**src/rtl/sonic_vc_st_fifo_adapter.sv**
```systemverilog
// sonic_vc_st_fifo_adapter
// Avalon-ST timing adapter: absorbs an upstream source with ready latency
// IN_READY_LATENCY into a ready-latency-0 sink through a DEPTH-entry circular
// buffer. Adds a sticky overflow flag and an exported fill level. A write into
// a full buffer is accepted when a read happens in the same cycle.
//
// Ports:
//   clk, reset_n          sole clock (rising edge), async active-low reset
//   in_ready              ready to upstream, asserted while fill < DEPTH-RL
//   in_valid, in_*        upstream beat and payload fields
//   out_ready             downstream ready (RL 0)
//   out_valid, out_*      downstream beat, payload falls through from buffer head
//   fill_level            number of entries held (0..DEPTH)
//   overflow              sticky, set when a beat was dropped
//   overflow_clr          synchronous clear of overflow (set wins)
module sonic_vc_st_fifo_adapter #(
   parameter int DATA_W           = 128,
   parameter int EMPTY_W          = 2,
   parameter int ERROR_W          = 1,
   parameter int CHANNEL_W        = 1,
   parameter int DEPTH            = 8,
   parameter int IN_READY_LATENCY = 0
) (
   input  logic                       clk,
   input  logic                       reset_n,
   output logic                       in_ready,
   input  logic                       in_valid,
   input  logic [DATA_W-1:0]          in_data,
   input  logic [ERROR_W-1:0]         in_error,
   input  logic [CHANNEL_W-1:0]       in_channel,
   input  logic                       in_startofpacket,
   input  logic                       in_endofpacket,
   input  logic [EMPTY_W-1:0]         in_empty,
   input  logic                       out_ready,
   output logic                       out_valid,
   output logic [DATA_W-1:0]          out_data,
   output logic [ERROR_W-1:0]         out_error,
   output logic [CHANNEL_W-1:0]       out_channel,
   output logic                       out_startofpacket,
   output logic                       out_endofpacket,
   output logic [EMPTY_W-1:0]         out_empty,
   output logic [$clog2(DEPTH):0]     fill_level,
   output logic                       overflow,
   input  logic                       overflow_clr
);

   localparam int AW = $clog2(DEPTH);
   localparam int FW = AW + 1;
   localparam int PW = DATA_W + ERROR_W + CHANNEL_W + 2 + EMPTY_W;
   localparam logic [FW-1:0] FILL_FULL = FW'(DEPTH);
   localparam logic [FW-1:0] FILL_RDY  = FW'(DEPTH - IN_READY_LATENCY);

   logic [PW-1:0] r_mem [DEPTH];
   logic [AW-1:0] r_wp;
   logic [AW-1:0] r_rp;
   logic [FW-1:0] r_fill;
   logic          r_overflow;

   logic [PW-1:0] w_in_pay;
   logic [PW-1:0] w_out_pay;
   logic          w_rd;
   logic          w_wr_ok;
   logic          w_drop;
   logic [FW-1:0] w_fill_nxt;

   assign w_in_pay  = {in_data, in_error, in_channel, in_startofpacket,
                       in_endofpacket, in_empty};
   assign w_out_pay = r_mem[r_rp];

   // Handshake decode; a full buffer still accepts when the head leaves this cycle
   assign w_rd    = (r_fill != {FW{1'b0}}) & out_ready;
   assign w_wr_ok = in_valid & ((r_fill != FILL_FULL) | w_rd);
   assign w_drop  = in_valid & ~w_wr_ok;

   // Next fill count from the write/read pair
   always_comb begin
      w_fill_nxt = r_fill;
      case ({w_wr_ok, w_rd})
         2'b10:   w_fill_nxt = r_fill + FW'(1);
         2'b01:   w_fill_nxt = r_fill - FW'(1);
         default: w_fill_nxt = r_fill;
      endcase
   end

   // Buffer storage; contents are don't-care until written, so no reset
   always_ff @(posedge clk) begin
      if (w_wr_ok) begin
         r_mem[r_wp] <= w_in_pay;
      end
   end

   // Pointers, fill counter and sticky overflow
   always_ff @(posedge clk or negedge reset_n) begin
      if (!reset_n) begin
         r_wp       <= {AW{1'b0}};
         r_rp       <= {AW{1'b0}};
         r_fill     <= {FW{1'b0}};
         r_overflow <= 1'b0;
      end else begin
         if (w_wr_ok) begin
            r_wp <= r_wp + AW'(1);
         end
         if (w_rd) begin
            r_rp <= r_rp + AW'(1);
         end
         r_fill <= w_fill_nxt;
         // A drop in the same cycle as a clear keeps the flag set
         if (w_drop) begin
            r_overflow <= 1'b1;
         end else if (overflow_clr) begin
            r_overflow <= 1'b0;
         end
      end
   end

   // Flow-control outputs depend only on registered state
   assign in_ready   = (r_fill < FILL_RDY);
   assign out_valid  = (r_fill != {FW{1'b0}});
   assign fill_level = r_fill;
   assign overflow   = r_overflow;

   assign {out_data, out_error, out_channel, out_startofpacket,
           out_endofpacket, out_empty} = w_out_pay;

endmodule

```
**config.mk**
```make
export PLATFORM = ihp-sg13g2
export DESIGN_NAME = sonic_vc_st_fifo_adapter
export DESIGN_NICKNAME = d
export VERILOG_FILES = /design/src/rtl/sonic_vc_st_fifo_adapter.sv
export SDC_FILE = /design/constraint.sdc
export NUM_CORES = 1
export LEC_CHECK = 0
export BUFFER_PORTS_ARGS = -buffer_cell sg13g2_buf_2
export CAP_MARGIN = 20
export CORE_ASPECT_RATIO = 0.5
export CORE_MARGIN = 20
export CORE_UTILIZATION = 65
export CTS_BUF_LIST = sg13g2_buf_8 sg13g2_buf_16
export DETAILED_ROUTE_END_ITERATION = 12
export GPL_TIMING_DRIVEN = 0
export PLACE_DENSITY = 0.92
export RECOVER_POWER = 100
export SLEW_MARGIN = 15
export SYNTH_ARGS = -nofsm -noshare
export SYNTH_HDL_FRONTEND = slang
export SYNTH_SLANG_ARGS = --single-unit
```
**constraint.sdc**
```tcl
create_clock -name clk -period 2.7 [get_ports clk]
set_clock_uncertainty 0.2 [all_clocks]
set_input_delay 0.27 -clock clk [delete_from_list [all_inputs] [get_ports clk]]
set_output_delay 0.27 -clock clk [all_outputs]
set_load 0.1 [all_outputs]
```
# Yosys cells after proc, flatten, opt, wreduce, memory -nomap -nowiden
# Memories as Yosys holds them, arrays and structs flattened.
# Cells that the tools add are included.
dict set report totals {
  regBits 11
  ramBits 1072
  in_bits 139
  output_inout_bits 141
  word_cells 26
  n_memories 1
}
dict set report classes {
  addsub 4
  n_lt_le_gt_ge 1
  n_eq_ne 3
  n_mux 5
  n_bitwise 5
  reduce_logical 3
}
# memory words word_bits read_ports rd_ports_with_merged_regs write_ports line
set mem_list {}
lappend mem_list {r_mem 8 134 1 0 1 53} ;# logic [PW-1:0] r_mem [DEPTH];
# cell count
set op_table {}
lappend op_table {{4-bit one-hot mux with 2 select lines} 1}
lappend op_table {{3-bit by 1-bit adder with 3-bit output (second input constant)} 2}
lappend op_table {{4-bit by 1-bit adder with 4-bit output (second input constant)} 1}
lappend op_table {{4-bit < comparator (second input constant)} 1}
lappend op_table {{1-bit 2-to-1 mux} 4}
lappend op_table {{4-bit inequality test (second input constant)} 1}
lappend op_table {{2-bit nonzero test} 2}
lappend op_table {{4-bit nonzero test} 1}
lappend op_table {{4-bit by 1-bit subtractor with 4-bit output (second input constant)} 1}
lappend op_table {{1-bit AND} 3}
lappend op_table {{2-bit by 1-bit == test with 1-bit output (second input constant)} 1}
lappend op_table {{2-bit == test (second input constant)} 1}
lappend op_table {{1-bit NOT} 1}
lappend op_table {{1-bit bitwise OR} 1}

# Logic depth before layout (Yosys ltp)
# Gate-level depths: netlist (run 1).
dict set report logic_depth {
  depth_word 7
  ltp_mapped 9
  ltp_nobuf 4
}

# Least setup slack after synthesis (run 1)
# Ideal clock, no wire load.
dict set report synth_timing {
  kind {register to register}
  startpoint {register r_fill[1], in the netlist fill_level[1]}
  endpoint {register r_fill[0], in the netlist fill_level[0]}
  setup_time_ns 0.127
  arrival_time_ns 1.517
  required_time_ns 2.373
  path_slack_ns 0.856
  stages_incl_launch_ff 7
  path_buffers 2
  period_less_slack_ns 1.844
  path_cell_list {dfrbpq_1 buf_2 or4_1 buf_1 nand2_1 o21ai_1 xnor2_1}
}
dict set report synth_between {
  elab_chain_cells 6
  elab_cells_between_ends 9
  classes_between {eq/ne (3); mux (1); bitwise (3); reduce/logical (2)}
}
# element line
set synth_rtl {}
lappend synth_rtl {{from (decl)} 56} ;# logic [FW-1:0] r_fill;
lappend synth_rtl {{from (signal assigned)} 97} ;# r_fill <= {FW{1'b0}};
lappend synth_rtl {{from (signal assigned)} 106} ;# r_fill <= w_fill_nxt;
lappend synth_rtl {{4-bit nonzero test (*)} n/a}
lappend synth_rtl {{via out_valid} 35} ;# output logic out_valid,
lappend synth_rtl {{1-bit AND (*)} 71} ;# assign w_rd = (r_fill != {FW{1'b0}}) & out_ready;
lappend synth_rtl {{1-bit bitwise OR} 72} ;# assign w_wr_ok = in_valid & ((r_fill != FILL_FULL) | w_rd);
lappend synth_rtl {{1-bit AND} 72}
lappend synth_rtl {{2-bit by 1-bit == test with 1-bit output / 2-bit == test (equally long branches)} 78} ;# case ({w_wr_ok, w_rd})
lappend synth_rtl {{4-bit one-hot mux with 2 select lines / 2-bit nonzero test (equally long branches)} n/a}
# Mark *: on every way through the listed nets, which the timed path passes. The rest lies on a longest branch.
# A chain may end at the register's enable or synchronous reset.

# Worst setup path in the final report (run 1)
dict set report layout_timing {
  startpoint {register r_fill[0], in the netlist fill_level[0]}
  endpoint {memory r_mem[7][111] in the netlist's numbering}
}
dict set report layout_between {
  elab_chain_cells 6
  elab_cells_between_ends 7
  classes_between {eq/ne (1); mux (2); bitwise (3); reduce/logical (1)}
}
# element line
set layout_rtl {}
lappend layout_rtl {{4-bit nonzero test} 71}
lappend layout_rtl {{1-bit AND} 71}
lappend layout_rtl {{1-bit bitwise OR (*)} 72}
lappend layout_rtl {{1-bit AND (*)} 72}
lappend layout_rtl {{1-bit 2-to-1 mux (*)} 87} ;# if (w_wr_ok) begin
lappend layout_rtl {{1-bit 2-to-1 mux (implied by the code) (*)} 88} ;# r_mem[r_wp] <= w_in_pay;
lappend layout_rtl {{to (decl)} 53}
# Every way passes the cells marked *; elsewhere a longest branch is shown, timed or not.

==> results_dict.tcl, run 1 <==
set metrics [dict create \
    outcome "finished, violations left" \
    violations "max-fanout violations" \
    drc_errors 0 \
    route.metal3.wl_um 73580 \
    drt_iter0_drc 2258 \
    syn_inst 2967 \
    r2r_slack_ns 0.05 \
    gp_congestion 0.4613 \
    dieArea_sq_mm 0.1757 \
    path_class "register to register" \
    synthesis.area_sq_mm 0.09237 \
    setup_viol 0 \
    crit_fanout 8 \
    crit_path_start_kind "register" \
    tightest_slew_ns 0.4307 \
    whs_path_depth 1 \
    synth_sequential_area_ratio_pct 57.43 \
    path_clk_slew_ns 0.03 \
    ys_ff_latch 1083 \
    nNetsFinal 4830 \
    hpwl_um 124600 \
    hold_path.startpoint "r_mem[2][59]$_DFFE_PP_" \
    crit_path_cell_trace "buf_16 > buf_1 > nand2b_2 > nor4_2 > buf_8 > buf_2 > nor3_2 > buf_8 > buf_16 > buf_2 > buf_16 > buf_1 > mux2_1" \
    syn2layout_area_growth_pct 23.48 \
    drt-vias-per-instance 6.759 \
    synth_ff_type "dfrbpq_1" \
    synth_compound_area_share_pct 0.1178 \
    grt_usage_pct 14.42 \
    grt_max_degree 17 \
    vias 31755 \
    ff2ff_path_depth 13 \
    cts_max_path_buffers 4 \
    tritoncts "done" \
    worstPathArrival_ns 2.72 \
    grt_antenna_before_repair 0 \
    io_buffers 143 \
    drv_cap 0 \
    finalHoldViolCount 0 \
    place_area_sq_mm 0.1028 \
    min_to "r_mem[2][59]$_DFFE_PP_" \
    cts_max_level 5 \
    synth-xor-area-share_pct 0.09428 \
    synth_warnings 1 \
    dieHeight_um 306.6 \
    wl_metal2_um 118300 \
    drt-total-wl_um 202900 \
    routed.top_layer "Metal5" \
    postRouteAntennaNets 0 \
    grt_pass1_wl_um 291700 \
    setup.worst_path.end_class "register" \
    fin_crit_sh_pct 98.19 \
    rows 69 \
    cts_sinks 1083 \
    fmax_ghz 0.3772 \
    place_ws_ns -0.3111 \
    wl_metal4_um 10900 \
    synth_top_area_share_pct 57.43 \
    yosysTopAreaCell "dfrbpq_1" \
    slew_headroom_pct 82.82 \
    synth_common_cells "1,206 x mux2_1, 1,083 x dfrbpq_1, 268 x mux4_1" \
    initial_core_util_pct 66.47 \
    hold_path.class "register to register" \
    crit_slowest_cell "nor4_2" \
    die_x_um 573.1 \
    yosys.area_share.simple_pct 0.4243 \
    layout-drive-gt1-share_pct 12.49 \
    first_pass_iters 5 \
    ys_types 28 \
    period_needed_ns 2.651 \
    drv_fanout 1 \
    synth_comb_area_leader "multiplexers" \
    drv_slew 0 \
    rr_startpoint "fill_level[0]$_DFFE_PN0P_" \
    diodes 0 \
    synthMuxAreaShare_pct 34.74 \
    worst_slack_ns 0.04874 \
    yosysMostFrequentCell "mux2_1" \
    timing.rr.end "r_mem[7][111]$_DFFE_PP_" \
    tapCellCount 0 \
    cp_data_required_time_ns 2.77 \
    final_area_sq_mm 0.1141 \
    postSynthAreaPerCell_sq_um 31.13 \
    critPathMaxStageDelay_ns 0.29 \
    crit_top_cell "buf_16" \
    first_global_vias 33201 \
    post-cts-setup-buffers 0 \
    core-area_sq_mm 0.1390 \
    wl_per_cell_um 43.19 \
    cts-root-buf "buf_16" \
    num_io_pins 280 \
    grt_overflow 0 \
    cts_made_buffers 185 \
    clk_latency_ns 0.41 \
    yosys-top-cells-area "dfrbpq_1 57%, mux2_1 24%, mux4_1 11%, buf_16 4.2%, buf_1 1.4%" \
]
==> layout make-up <==
cell class / count / area, sq um
Multi-Input combinational cell: 1524 / 32680
Timing Repair Buffer: 466 / 5111
Clock buffer: 194 / 8800
Tie cell: 1072 / 7780
Sequential cell: 1083 / 53050
Buffer: 354 / 6613
Inverter: 5 / 27.22
Fill cell: 3769 / 24900
==> placed cells by master, fill, tap and decap left out, types with 3 or more instances in the layout <==
| cell | instances |
|---|---|
| buf_16 | 279 |
| nand2_1 | 3 |
| nor4_2 | 3 |
| buf_4 | 17 |
| nand2b_1 | 4 |
| nor2_1 | 4 |
| dlygate4sd3_1 | 139 |
| mux2_1 | 1206 |
| o21ai_1 | 4 |
| buf_8 | 44 |
| nor2b_1 | 4 |
| buf_2 | 238 |
| xnor2_1 | 6 |
| buf_1 | 297 |
| inv_1 | 5 |
| mux4_1 | 268 |
| a221oi_1 | 3 |
| dfrbpq_1 | 1083 |
| nor3_2 | 4 |
| tiehi | 1072 |
| nand3_1 | 4 |
==> sequential cells by signal (all words and copies together) (netlist names) <==
register and flops:
r_mem 1072, fill_level 4, r_rp 3, r_wp 3, overflow 1
==> how the worst max path moves through the flow <==
stage | from | end | cells after the start
2_1_floorplan | fill_level[1]$_DFFE_PN0P_ | fill_level[0]$_DFFE_PN0P_ | 6
3_3_place_gp | r_rp[0]$_DFFE_PN0P_ | out_data[102] | 6
3_5_place_dp | fill_level[0]$_DFFE_PN0P_ | r_mem[0][56]$_DFFE_PP_ | 13
4_1_cts | r_rp[0]$_DFFE_PN0P_ | out_empty[0] | 7
5_1_grt | fill_level[0]$_DFFE_PN0P_ | r_mem[7][111]$_DFFE_PP_ | 13
6_report | fill_level[0]$_DFFE_PN0P_ | r_mem[7][111]$_DFFE_PP_ | 13
==> worst max-delay path, delay by kind of cell (launching register included) <==
| family | cells | cell delay, ns |
|---|---|---|
| buffers and inverters | 9 | 1.33 |
| and+or+nand+nor | 3 | 0.54 |
| DFF | 1 | 0.21 |
| muxes | 1 | 0.23 |
==> per-layer routing <==
| layer | up-vias | global-route usage (%) |
|---|---|---|
| Metal5 | - | 0 |
| Metal1 | 14496 | - |
| Metal3 | 1248 | 18.99 |
| Metal4 | 9 | 0.8997 |
| Metal2 | 16002 | 40.05 |
==> per-stage QoR <==
step | setup TNS (ns) | hold WS, ns | std cells | util [%]
after floorplan | 0 | 0.09848 | 4038 | -
after global placement | 0 | 0.1074 | 4181 | 73.00
after detailed placement | -22.43 | 0.1092 | 4365 | 73.96
after CTS | 0 | 0.1161 | 4698 | 81.98
after global routing | -0.1484 | 0.1220 | 4698 | 82.08
final | 0 | 0.1144 | 4698 | 82.08
==> logic make-up after synthesis <==
family | count (synthesis)
compound gates | 10
other cells | 1
xor+xnor | 6
mux | 1474
buf+inv | 359
flops | 1083
simple gates | 34
==> what timing repair did <==
item / 4_1_cts / 5_1_grt
pin swaps: 0 / 2
gates cloned: 0 / 0
endpoints found under the setup margin: 357 / 344
hold buffers: 139 / 0
resized for setup: 36 / 50
endpoints found under the hold margin: 1086 / 0
Power of run 1 is not shown: default switching activity piles up to over one toggle a cycle in this logic, so the estimate is an artifact.
==> run 2, diff against run 1 <==
--- a/config.mk
+++ b/config.mk
@@ -7,7 +7,7 @@
 export LEC_CHECK = 0
 export BUFFER_PORTS_ARGS = -buffer_cell sg13g2_buf_2
 export CAP_MARGIN = 20
-export CORE_ASPECT_RATIO = 0.5
+export CORE_ASPECT_RATIO = 0.8
 export CORE_MARGIN = 20
 export CORE_UTILIZATION = 65
 export CTS_BUF_LIST = sg13g2_buf_8 sg13g2_buf_16
==> run 2 against run 1 <==
Effect of this change: the run still ends with max-fanout violations unresolved; first-iteration DRC count fell by 18%; setup slack improved by 0.046 ns; hold slack got worse by 0.00084 ns; via count fell by 5.3%; critical path depth did not move; final cell count did not move; routed wire length fell by 3.5%; maximum frequency rose by 1.7%; utilization fell by 2.7 points; critical endpoint is now r_mem[7][117]$_DFFE_PP_.
==> results_dict.tcl, run 2 (synthesized netlist as in run 1, its figures left out) <==
set metrics [dict create \
    crit_path_start_kind "register" \
    postRouteAntennaNets 0 \
    rows 88 \
    path_class "register to register" \
    drv_fanout 1 \
    num_io_pins 280 \
    setup_viol 0 \
    dieArea_sq_mm 0.1741 \
    first_global_vias 32588 \
    layout-drive-gt1-share_pct 10.11 \
    finalHoldViolCount 0 \
    drt-total-wl_um 195700 \
    grt_pass1_wl_um 284500 \
    vias 30072 \
    cts-root-buf "buf_16" \
    initial_core_util_pct 65.97 \
    io_buffers 143 \
    worst_slack_ns 0.09432 \
    core-area_sq_mm 0.1400 \
    cts_max_level 5 \
    critPathMaxStageDelay_ns 0.33 \
    fin_crit_sh_pct 96.51 \
    outcome "finished, violations left" \
    gp_congestion 0.5164 \
    tapCellCount 0 \
    final_area_sq_mm 0.1112 \
    period_needed_ns 2.606 \
    slew_headroom_pct 77.31 \
    crit_path_cell_trace "buf_16 > buf_1 > nand2b_2 > nor4_2 > buf_8 > buf_1 > nor3_1 > buf_8 > buf_16 > buf_4 > buf_1 > buf_1 > mux2_1" \
    grt_max_degree 17 \
    crit_slowest_cell "buf_1" \
    largest_reg_flops 1072 \
    die_x_um 461.5 \
    grt_overflow 0 \
    tightest_slew_ns 0.5690 \
    setup.worst_path.end_class "register" \
    hold_path.class "register to register" \
    drc_errors 0 \
    drv_cap 0 \
    clk_latency_ns 0.41 \
    cts_sinks 1083 \
    cts_max_path_buffers 4 \
    grt_antenna_before_repair 1 \
    nNetsFinal 4830 \
    path_clk_slew_ns 0.03 \
    drt_iter0_drc 1848 \
    drv_slew 0 \
    final_cell_mix "1,206 x mux2_1, 1,083 x dfrbpq_1, 1,072 x tiehi" \
    grt_usage_pct 14.23 \
    dieHeight_um 377.2 \
    drt-vias-per-instance 6.401 \
    hpwl_um 128400 \
    setup_tns_ns 0 \
    regMostFlops "r_mem" \
    violations "max-fanout violations" \
    cp_data_required_time_ns 2.79 \
    tritoncts "done" \
    mostFrequentLayoutCell "mux2_1" \
    fmax_ghz 0.3838 \
    cts_made_buffers 185 \
    diodes 0 \
    post-cts-setup-buffers 0 \
    rsz0062_at_grt "false" \
    place_area_sq_mm 0.1028 \
    crit_fanout 8 \
    first_pass_iters 5 \
    place_ws_ns -0.1916 \
    syn2layout_area_growth_pct 20.39 \
    worstPathArrival_ns 2.69 \
    crit_top_cell "buf_1" \
    wl_per_cell_um 41.66 \
]
==> run 2: cell count changes in the layout (fill, tap and decap cells not counted), sizes merged <==
cell / before / now
dlygate4sd3: 139 / 138
buf: 875 / 876
==> run 2: layer usage <==
metal   vias up  routed length [um]  track usage [%]
Metal1    14490                   -                -
Metal2    14800              106200            35.90
Metal3      778               83020            21.90
Metal4        4                6418           0.5475
Metal5        -                  28                0
==> run 2: critical path, delay by kind of cell, from the launching register on <==
kind / cells / cell delay (ns)
multiplexers: 1 / 0.25
AND/OR/NAND/NOR: 3 / 0.40
flip-flops: 1 / 0.25
buffers and inverters: 9 / 1.39
==> run 2: what timing repair did <==
| action | in CTS | in global routing |
|---|---|---|
| hold buffers | 138 | 0 |
| pin swaps | 0 | 0 |
| gates resized for setup | 36 | 42 |
| setup endpoints to repair | 352 | 255 |
| hold endpoints to repair | 1084 | 0 |
==> run 2: path summary, 6_finish.rpt <==
kind / startpoint / endpoint / slack, ns / cells after the start
min in group asynchronous: reset_n / r_wp[2]$_DFFE_PN0P_ / 0.45 / 3
setup / recovery: fill_level[0]$_DFFE_PN0P_ / r_mem[7][117]$_DFFE_PP_ / 0.09 / 13
hold reg to reg: r_mem[0][51]$_DFFE_PP_ / r_mem[0][51]$_DFFE_PP_ / 0.11 / 1
hold / removal: r_mem[0][51]$_DFFE_PP_ / r_mem[0][51]$_DFFE_PP_ / 0.11 / 1
max in group asynchronous: reset_n / r_wp[0]$_DFFE_PN0P_ / 1.54 / 4
setup reg to reg: fill_level[0]$_DFFE_PN0P_ / r_mem[7][117]$_DFFE_PP_ / 0.09 / 13
==> run 2: through the flow <==
stage | utilization, % | hold WS (ns) | std cells
floorplan | - | 0.09848 | 4038
global placement | 72.45 | 0.1075 | 4181
detailed placement | 73.40 | 0.1092 | 4366
CTS | 81.35 | 0.1162 | 4698
finish | 79.42 | 0.1136 | 4698
global route | 79.42 | 0.1215 | 4698
==> run 2: final cells by class <==
cell class | count | area [sq um]
tie | 1072 | 7780
fill | 4220 | 28820
clock buffer | 194 | 8800
multi-input combinational | 1524 | 32660
inverter | 5 | 27.22
sequential | 1083 | 53050
buffer | 354 | 3847
timing repair buffer | 466 | 5040
Power of run 2 is left out for the same reason.
